The PDK used here is IHP SG13G2 with a modified .lib file: the timing, capacitance and power values were changed, while the .lef, .gds and wire RC files are unchanged. All results below are for the modified .lib, and differ from what the original PDK gives.

### src/rtl/full_adder_pkg.sv
// Shared constants and the packed result layout for the registered ripple-carry adder.
package full_adder_pkg;

  localparam int FA_MAX_WIDTH = 64;

  // Result vector holds {ovf, cout, sum}, i.e. two flag bits above the sum.
  function automatic int fa_result_w(input int width);
    return width + 2;
  endfunction

  typedef struct packed {
    logic                    ovf;
    logic                    cout;
    logic [FA_MAX_WIDTH-1:0] sum;
  } fa_result_t;

endpackage

### src/rtl/full_adder_cell.sv
// Combinational 1-bit full-adder cell: the leaf of the ripple-carry chain.
module full_adder_cell (
  input  logic a_i,
  input  logic b_i,
  input  logic ci_i,
  output logic s_o,
  output logic co_o
);

  assign s_o  = a_i ^ b_i ^ ci_i;
  assign co_o = (a_i & b_i) | (a_i & ci_i) | (b_i & ci_i);

endmodule

### src/rtl/full_adder.sv
// Registered WIDTH-bit ripple-carry adder with carry-out, signed overflow and a valid flag.
module full_adder
  import full_adder_pkg::*;
#(
  parameter int WIDTH = 1
) (
  input  logic             clk,
  input  logic             rst_n,
  input  logic             in_valid,
  input  logic [WIDTH-1:0] a,
  input  logic [WIDTH-1:0] b,
  input  logic             cin,
  output logic             out_valid,
  output logic [WIDTH-1:0] sum,
  output logic             cout,
  output logic             ovf
);

  localparam int RW = fa_result_w(WIDTH);

  if (WIDTH < 1 || WIDTH > FA_MAX_WIDTH) begin : g_bad_width
    $error("full_adder: WIDTH out of range");
  end

  logic [WIDTH:0]   carry;
  logic [WIDTH-1:0] sum_comb;
  logic             ovf_comb;
  logic [RW-1:0]    result_d, result_q;
  logic             valid_q;

  assign carry[0] = cin;

  for (genvar i = 0; i < WIDTH; i++) begin : g_cell
    full_adder_cell u_cell (
      .a_i  (a[i]),
      .b_i  (b[i]),
      .ci_i (carry[i]),
      .s_o  (sum_comb[i]),
      .co_o (carry[i+1])
    );
  end

  // For WIDTH=1, carry[0] (= cin) is the carry into the MSB.
  assign ovf_comb = carry[WIDTH] ^ carry[WIDTH-1];

  // Idle cycles select the held value, so X on a/b/cin never reaches the registers.
  assign result_d = in_valid ? {ovf_comb, carry[WIDTH], sum_comb} : result_q;

  // NOTE: data registers are reset too, because outputs must read zero during reset.
  always_ff @(posedge clk or negedge rst_n) begin
    if (!rst_n) begin
      // NOTE: non-blocking assignments keep every register sampling pre-edge values.
      result_q <= '0;
      valid_q  <= 1'b0;
    end else begin
      result_q <= result_d;
      valid_q  <= in_valid;
    end
  end

  assign {ovf, cout, sum} = result_q;
  assign out_valid        = valid_q;

endmodule

### config.mk
export PLATFORM = ihp-sg13g2
export DESIGN_NAME = full_adder
export DESIGN_NICKNAME = d
export VERILOG_FILES = /design/src/rtl/full_adder_pkg.sv /design/src/rtl/full_adder_cell.sv /design/src/rtl/full_adder.sv
export SDC_FILE = /design/constraint.sdc
export NUM_CORES = 1
export LEC_CHECK = 0
export ABC_AREA = 1
export BUFFER_PORTS_ARGS = -buffer_cell sg13g2_buf_2
export CAP_MARGIN = 10
export CORE_AREA = 24 24 87 90
export CTS_BUF_LIST = sg13g2_buf_8
export DETAILED_ROUTE_END_ITERATION = 6
export DIE_AREA = 0 0 111 114
export GPL_TIMING_DRIVEN = 1
export LIB_FILES = /design/modified/sg13g2_stdcell_typ_1p20V_25C.lib
export PLACE_DENSITY = 0.3
export RECOVER_POWER = 25
export SYNTH_ARGS = -nofsm -noshare
export SYNTH_HDL_FRONTEND = slang
export SYNTH_SLANG_ARGS = --single-unit
### constraint.sdc
create_clock -name clk -period 0.8 [get_ports clk]
set_clock_uncertainty 0.15 [all_clocks]
set_input_delay 0.12 -clock clk [delete_from_list [all_inputs] [get_ports clk]]
set_output_delay 0.12 -clock clk [all_outputs]
set_load 0.1 [all_outputs]
### ihp-sg13g2_excerpts/config.mk
# From ihp-sg13g2/config.mk (excerpt)
# A value set with ?= is a default, which the design's own settings replace.
export DONT_USE_CELLS += \
sg13g2_lgcp_1 \
sg13g2_sighold \
sg13g2_slgcp_1 \
sg13g2_dfrbp_2
export IO_PLACER_V ?= Metal2
export IO_PLACER_H ?= Metal3
export CORE_MARGIN ?= 17.5
export PLACE_DENSITY ?= 0.65
export MIN_ROUTING_LAYER    ?= Metal2
export MAX_ROUTING_LAYER    ?= Metal5
### ihp-sg13g2_excerpts/tech.lef
# From ihp-sg13g2/lef/sg13g2_tech.lef (excerpt)
LAYER Metal1
  TYPE ROUTING ;
  DIRECTION HORIZONTAL ;
  PITCH 0.42 ;
  WIDTH 0.16 ;
END Metal1
LAYER Metal2
  TYPE ROUTING ;
  DIRECTION VERTICAL ;
  PITCH 0.48 ;
  WIDTH 0.20 ;
END Metal2
LAYER Metal3
  TYPE ROUTING ;
  DIRECTION HORIZONTAL ;
  PITCH 0.42 ;
  WIDTH 0.20 ;
END Metal3
LAYER Metal4
  TYPE ROUTING ;
  DIRECTION VERTICAL ;
  PITCH 0.48 ;
  WIDTH 0.20 ;
END Metal4
LAYER Metal5
  TYPE ROUTING ;
  DIRECTION HORIZONTAL ;
  PITCH 0.42 ;
  WIDTH 0.20 ;
END Metal5
# From ihp-sg13g2/lef/sg13g2_stdcell.lef (excerpt)
SITE CoreSite
  CLASS CORE ;
  SIZE 0.48 BY 3.78 ;
END CoreSite
### ihp-sg13g2_excerpts/setRC.tcl
# From ihp-sg13g2/setRC.tcl (excerpt)
# Resistance in kohm and capacitance in pF, per um of wire. Final timing uses extracted values instead.
set_layer_rc -layer Metal2 -resistance 2.53519E-03 -capacitance 1.69121E-04
set_layer_rc -layer Metal3 -resistance 1.54329E-03 -capacitance 1.82832E-04
set_layer_rc -layer Metal4 -resistance 6.31424E-04 -capacitance 1.66454E-04
set_layer_rc -layer Metal5 -resistance 6.84051E-04 -capacitance 8.57431E-05
set_wire_rc -signal -resistance 2.07259E-03 -capacitance 1.73072E-04
set_wire_rc -clock -resistance 2.48603E-03 -capacitance 1.44812E-04
### ihp-sg13g2_excerpts/modified/cells.lib
/* modified .lib: these are not the original PDK's values */
/* An excerpt, not the whole library; the values are the modified ones that the flow read. It holds,
   for a selection of cell families, the type with the most total area after synthesis. It also
   covers part of the worst setup path after synthesis. Some of that path's arcs have their delay
   table, with only the index points near the path's slews and loads. Further tables are examples,
   with their first few index points only. Other cells, attributes and tables are omitted. */
/* /design/modified/sg13g2_stdcell_typ_1p20V_25C.lib (modified) */
library (sg13g2_stdcell_typ_1p20V_25C) {
  delay_model : table_lookup;
  capacitive_load_unit (1,pf);
  leakage_power_unit : "1pW";
  time_unit : "1ns";
  voltage_unit : "1V";
  input_threshold_pct_fall : 50;
  input_threshold_pct_rise : 50;
  nom_voltage : 1.2;
  output_threshold_pct_fall : 50;
  output_threshold_pct_rise : 50;
  slew_lower_threshold_pct_fall : 20;
  slew_lower_threshold_pct_rise : 20;
  slew_upper_threshold_pct_fall : 80;
  slew_upper_threshold_pct_rise : 80;
  power_lut_template (POWER_7x7ds1) {
    variable_1 : input_transition_time;
    variable_2 : total_output_net_capacitance;
  }
  lu_table_template (TIMING_DELAY_7x7ds1) {
    variable_1 : input_net_transition;
    variable_2 : total_output_net_capacitance;
  }
  power_lut_template (passive_POWER_7x1ds1) {
    variable_1 : input_transition_time;
  }
  cell (sg13g2_a21oi_1) {
    area : 9.072;
    cell_leakage_power : 151.11;
    pin (Y) {
      direction : "output";
      function : "!((A1*A2)+B1)";
      max_capacitance : 0.3;
      timing () {
        related_pin : "A1";
        timing_sense : negative_unate;
        timing_type : combinational;
        cell_rise (TIMING_DELAY_7x7ds1) {
          index_1 ("0.0186, 0.0966, 0.174");
          index_2 ("0.001, 0.0234, 0.039");
          values ( \
            "0.0361209, 0.137601, 0.206927", \
            "0.0559388, 0.162595, 0.232247", \
            "0.0667872, 0.183608, 0.254146" \
          );
        }
      }
    }
    pin (A1) {
      direction : "input";
      capacitance : 0.00268239;
    }
    pin (A2) {
      direction : "input";
      capacitance : 0.00271405;
    }
    pin (B1) {
      direction : "input";
      capacitance : 0.00256168;
    }
  }
  cell (sg13g2_dfrbpq_1) {
    area : 48.9888;
    cell_leakage_power : 704.512;
    pin (Q) {
      direction : "output";
      function : "IQ";
      max_capacitance : 0.3;
      timing () {
        related_pin : "CLK";
        timing_sense : non_unate;
        timing_type : rising_edge;
        cell_rise (TIMING_DELAY_7x7ds1) {
          index_1 ("0.0186, 0.0966");
          index_2 ("0.0648, 0.108, 0.18");
          values ( \
            "0.188576, 0.255519, 0.367058", \
            "0.209802, 0.27679, 0.3884" \
          );
        }
      }
    }
    pin (CLK) {
      direction : "input";
      capacitance : 0.00304665;
      internal_power () {
        rise_power (passive_POWER_7x1ds1) {
          index_1 ("0.0186, 0.0966, 0.174");
          values ( \
            "0.0115991, 0.0111935, 0.0112212" \
          );
        }
      }
    }
    pin (D) {
      direction : "input";
      capacitance : 0.00156158;
    }
    pin (RESET_B) {
      direction : "input";
      capacitance : 0.00559533;
    }
    ff (IQ,IQN) {
      clear : "RESET_B'";
      clocked_on : "CLK";
      next_state : "D";
    }
  }
  cell (sg13g2_inv_1) {
    area : 5.4432;
    cell_leakage_power : 165.068;
    pin (Y) {
      direction : "output";
      function : "!(A)";
      max_capacitance : 0.3;
      timing () {
        related_pin : "A";
        timing_sense : negative_unate;
        timing_type : combinational;
        cell_rise (TIMING_DELAY_7x7ds1) {
          index_1 ("0.0186, 0.0966, 0.174");
          index_2 ("0.001, 0.0234");
          values ( \
            "0.0108993, 0.0449954", \
            "0.0211117, 0.0675109", \
            "0.0262134, 0.0853459" \
          );
        }
      }
      internal_power () {
        related_pin : "A";
        rise_power (POWER_7x7ds1) {
          index_1 ("0.0186, 0.0966, 0.174");
          index_2 ("0.001, 0.0234, 0.039");
          values ( \
            "0.00182204, 0.00234304, 0.00233587", \
            "0.0018215, 0.00205302, 0.00214501", \
            "0.00204168, 0.00198618, 0.00204175" \
          );
        }
      }
    }
    pin (A) {
      direction : "input";
      capacitance : 0.00318287;
    }
  }
  cell (sg13g2_nand2_1) {
    area : 7.2576;
    cell_leakage_power : 155.992;
    pin (Y) {
      direction : "output";
      function : "!(A*B)";
      max_capacitance : 0.3;
      timing () {
        related_pin : "B";
        timing_sense : negative_unate;
        timing_type : combinational;
        cell_fall (TIMING_DELAY_7x7ds1) {
          index_1 ("0.174, 0.3294");
          index_2 ("0.001, 0.0234, 0.039");
          values ( \
            "0.0532593, 0.141378, 0.190081", \
            "0.0664798, 0.178262, 0.23306" \
          );
        }
      }
    }
    pin (A) {
      direction : "input";
      capacitance : 0.00314566;
    }
    pin (B) {
      direction : "input";
      capacitance : 0.00324615;
    }
  }
  cell (sg13g2_nor2_2) {
    area : 10.8864;
    cell_leakage_power : 424.604;
    pin (Y) {
      direction : "output";
      function : "!(A+B)";
      max_capacitance : 0.3;
      internal_power () {
        related_pin : "B";
        rise_power (POWER_7x7ds1) {
          index_1 ("0.0186, 0.0966, 0.174");
          index_2 ("0.001, 0.0234");
          values ( \
            "0.00551549, 0.00656454", \
            "0.00545283, 0.00582639", \
            "0.00587716, 0.0057396" \
          );
        }
      }
    }
    pin (A) {
      direction : "input";
      capacitance : 0.00539709;
    }
    pin (B) {
      direction : "input";
      capacitance : 0.00521202;
    }
  }
  cell (sg13g2_nor2b_1) {
    area : 9.072;
    pin (Y) {
      direction : "output";
      function : "!(A+!B_N)";
      max_capacitance : 0.3;
      timing () {
        related_pin : "B_N";
        timing_sense : positive_unate;
        timing_type : combinational;
        cell_fall (TIMING_DELAY_7x7ds1) {
          index_1 ("0.0186, 0.0966");
          index_2 ("0.001, 0.0234");
          values ( \
            "0.0318215, 0.0609763", \
            "0.0498549, 0.0796473" \
          );
        }
      }
    }
    pin (A) {
      direction : "input";
      capacitance : 0.00271884;
    }
    pin (B_N) {
      direction : "input";
      capacitance : 0.00210731;
    }
  }
}
The following results are with the modified .lib, not the original.
* Yosys cells after proc, flatten, opt, wreduce, memory -nomap -nowiden
Index checks and enable logic that the tools add are counted.
** Word-level totals
- Bits in registers :: 4
- Input port bits :: 6
- Word-level logic and storage cells :: 10
** Cells by class
- Bitwise logic cells :: 8
** Operators with widths (number)
- $and A1 B1 Y1 :: 3
- $xor A1 B1 Y1 :: 3
- $or A1 B1 Y1 :: 2

* Logic depth before layout (Yosys ltp)
- Depth in word-level cells :: 4
- Gate-level depth with buffers :: 6
- Gate-level depth less buffers :: 6

* Modules after synthesis
From an unflattened synthesis, not the netlist that was laid out.
** Unflattened totals
- Cell total of the unflattened synthesis :: 29
- Area total of the unflattened synthesis :: 417.3 um^2
** Modules (own cells, without submodules)
- full_adder :: times used 1, cells each 18, area each 319.3 um^2, seq. area each 196.0 um^2
- full_adder_cell :: times used 1, cells each 11, area each 98.0 um^2, seq. area each 0.0 um^2

* Worst setup path after synthesis
OpenSTA, ideal clock, no wires.
- Path type :: register to register
- Start point :: reg, netlist name result_q[2]
- End point :: reg result_q[2]
- Setup time :: 0.062 ns
- Arrival time :: 0.357 ns
- Data required time :: 0.588 ns
- Setup slack :: 0.231 ns
- Cell stages (with the launch flop) :: 4
- Clock period less this slack :: 0.569 ns
- Cell sequence :: dfrbpq_1 nand2_1 nor2b_1 inv_1
** RTL lines
- end signal, assigned :: line full_adder.sv:56 : result_q <= result_d;
- end, declared :: line full_adder.sv:28 : logic [RW-1:0] result_d, result_q;

* Cells and area after synthesis, for the excerpt's cell types
** Instances and area
- dfrbpq_1 :: number 4, area 196.0 um^2
- nor2_2 :: number 4, area 43.5 um^2
- inv_1 :: number 5, area 27.2 um^2
- a21oi_1 :: number 1, area 9.1 um^2
- nor2b_1 :: number 1, area 9.1 um^2
- nand2_1 :: number 1, area 7.3 um^2
- other types (6) :: number 13, area 123.4 um^2
- total :: number 29, area 415.5 um^2

* Slew, load and delay along the worst setup path after synthesis
OpenSTA, ideal clock, no wires.
** Launch
- Path type :: register to register
- Launch clock arrival :: 0.0000 ns
** Arc by arc
- dfrbpq_1 :: arc CLK to Q, transitions rise to rise, slew at the input 0.0000 ns, output load 0.1034 pF, arc delay 0.2433 ns
- nand2_1 :: arc B to Y, transitions rise to fall, slew at the input 0.2373 ns, output load 0.0021 pF, arc delay 0.0634 ns
- nor2b_1 :: arc B_N to Y, transitions fall to fall, slew at the input 0.0370 ns, output load 0.0031 pF, arc delay 0.0389 ns
- inv_1 :: arc A to Y, transitions fall to rise, slew at the input 0.0133 ns, output load 0.0016 pF, arc delay 0.0110 ns
** At the end point
- Arrival time :: 0.3565 ns
- Data required time :: 0.5876 ns
- Setup slack :: 0.2311 ns

The following results are with the modified .lib, not the original.
==> flow_summary_export.csv <==
group,metric,value,unit
setup_path,worst_path_most_repeated_cell,"inv_1",
placement,place_area,497,um2
power_and_ir_drop,switching_share,20.6,%
floorplan,rows,16,
clock_tree,cts_resized,0,
grt,grt_antenna_before_repair,0,
setup_path,cp_data_arrival_time,540,ps
yosys,synth_nets,35,
final_layout,final_cell_area,582,um2
floorplan,core_region_area,3800,um2
sta,worstMarginPinSlew,150,ps
hold_path,worstHoldPathType,"flip-flop to flip-flop",
sta,tns,0,ps
power_and_ir_drop,power_frac_seq,37.6,%
setup_path,cp_max_fo,4,
sta,grt_setup_unrepaired,"no",
clock_tree,cts_root_buf,"buf_8",
yosys,synth_area,415,um2
setup_path,critPathCaptureType,"flip-flop",
routing,viasPerCell,4.64,
yosys,synth_common_cells,"inv_1, nor2_1, dfrbpq_1, nor2_2, nor3_1",
clock_tree,clk_pin_slew_worst_paths,10,ps
floorplan,start_util,10.9,%
power_and_ir_drop,p_leak,271,nW
power_and_ir_drop,power.density,1400,nW/um2
yosys,ys_types,12,
power_and_ir_drop,cellInternalPower,0.000646,W
setup_path,worstPathCellList,"dlygate4sd3_1, buf_2, inv_1, nand2_1, nor2b_1, inv_1",
setup_path,startpoint_type,"input port",
sta,timing.final.crit_period,677,ps
clock_tree,cts_setup_buffers,0,
placement,gp_congestion,0.466,
setup_path,required,670,ps
floorplan,ios,10,
grt,grt_max_degree,5,
yosys,syn_area_per_cell,14.3,um2
job,maxCapViolations,0,
sta,hold_viol_final,0,
routing,wl_per_cell,20.5,um
power_and_ir_drop,power.switching,0.000168,W
yosys,synth-seq-area-share,47.2,%
yosys,ys.flop_type,"dfrbpq_1",
yosys,ys_seq_elements,4,
yosys,synth_top_area_share,47.2,%
clock_tree,cts_tree,"done",
final_layout,layout-drive-gt1-share,47.6,%
sta,slew_headroom,94.0,%
sta,fmax,1480,MHz
setup_path,reg2reg_slack,410,ps
grt,globalRouteOverflowTotal,0,
yosys,synth_top_cells_by_area,"dfrbpq_1, nor2_2, nor2_1",
clock_tree,cts_buffers,3,
routing,route.detailed.drc,0,
yosys,synth_top_area_cell,"dfrbpq_1",
sta,drv_slew,0,
clock_tree,htreeDepth,1,
placement,port-buffer-count,9,
routing,routed-via-count,195,
power_and_ir_drop,finalPower,0.000814,W
routing,drt_iter0_drc,14,
grt,grt_pass1_wl,1370,um
final_layout,num-nets-final,50,
floorplan,die_w,111,um
clock_tree,ctsLongestPathBuffers,2,
floorplan,die_h,114,um
power_and_ir_drop,vdd_drop_max,0.00247,V
sta,drv_fanout,0,
setup_path,cpPeakStageDelay,250,ps
status,status,"finished clean",
power_and_ir_drop,power_frac_clock,45.4,%
clock_tree,cts_sinks,4,
setup_path,critical-path-slowest-cell,"dlygate4sd3_1",
grt,grt_pass1_vias,235,
final_layout,final_util,15.3,%
grt,track_usage,1.17,%
yosys,netlist_instances,29,
sta,finalCritPeriodShare,84.7,%
clock_tree,cts_hold_buf,1,
final_layout,area_growth,40.2,%
routing,drtPass1Iterations,2,
floorplan,dieArea,12700,um2
routing,totalWireLength,861,um
power_and_ir_drop,pwr-share-comb,17.0,%
final_layout,antenna_cells,0,
setup_path,crit_type,"input port to flip-flop",
placement,place_inst,38,
yosys,ys.warnings.count,1,
placement,dp_hpwl,760,um
clock_tree,insertion_delay,80,ps
sta,setup_viol_count_final,0,
final_layout,finalNonFillerCells,42,
routing,ant_nets,0,
floorplan,taps,0,
## logic make-up after synthesis
| logic type | share of synthesized area, % |
|---|---|
| and+or+nand+nor | 39.7 |
| buffers and inverters | 10.9 |
| DFF | 47.2 |
| AOI/OAI and AO/OA | 2.18 |
## path summary, 6_finish.rpt
check / startpoint / to / cells past startpoint
max: in_valid / result_q[2]$_DFFE_PN0P_ / 6
min: result_q[1]$_DFFE_PN0P_ / result_q[1]$_DFFE_PN0P_ / 2
max reg2reg: result_q[0]$_DFFE_PN0P_ / result_q[0]$_DFFE_PN0P_ / 3
min reg2reg: result_q[1]$_DFFE_PN0P_ / result_q[1]$_DFFE_PN0P_ / 2
max in group asynchronous: rst_n / out_valid$_DFF_PN0_ / 1
min in group asynchronous: rst_n / result_q[1]$_DFFE_PN0P_ / 1
## critical path: cells and delay by family
kind | cells | cell delay, ps
buf+inv | 4 | 360
simple gates | 2 | 70
## power by group through the flow
stage | sequential, W | combinational (W) | clock, W
3_3_place_gp | 0.000308 | 0.000140 | 0
3_5_place_dp | 0.000308 | 0.000139 | 0
2_1_floorplan | 0.000371 | 0.0000367 | 0
6_report | 0.000306 | 0.000139 | 0.000370
5_1_grt | 0.000308 | 0.000149 | 0.000388
4_1_cts | 0.000307 | 0.000142 | 0.000375
## metal layers
metal	vias up	GRT usage, %	routed length (um)
Metal1	117	-	-
Metal2	78	2.12	432
Metal3	0	2.47	429
Metal4	0	0	0
Metal5	-	0	0
## stage by stage
stage	hold WS (ps)	worst slack, ps
finish	15.5	123
detailed placement	13.4	260
floorplan	-12.0	231
global placement	18.2	262
global route	34.6	96.7
CTS	19.0	120
## layout make-up
| class | instances | area (um2) |
|---|---|---|
| inverters | 7 | 45.4 |
| repair buffers | 10 | 96.2 |
| flip-flops and latches | 4 | 196 |
| clock buffers | 3 | 70.8 |
| fillers | 290 | 3220 |
| multi-input cells | 18 | 174 |
## cells in the final DEF, fill, tap and decap left out
cell type      netlist  final
buf_2                0      8
inv_1                5      5
nor2_1               5      5
nor2_2               4      4
dfrbpq_1             4      4
nor3_1               3      3
buf_8                0      3
nor2b_2              2      2
inv_4                1      1
inv_2                1      1
a21oi_1              1      1
nor3_2               1      1
nand2_1              1      1
nor2b_1              1      1
dlygate4sd3_1        0      1
buf_1                0      1
## registers in the layout (all words and copies together), names as in the netlist
register,count
result_q,3
out_valid,1
Note: power is estimated with default switching activity, not from simulation.
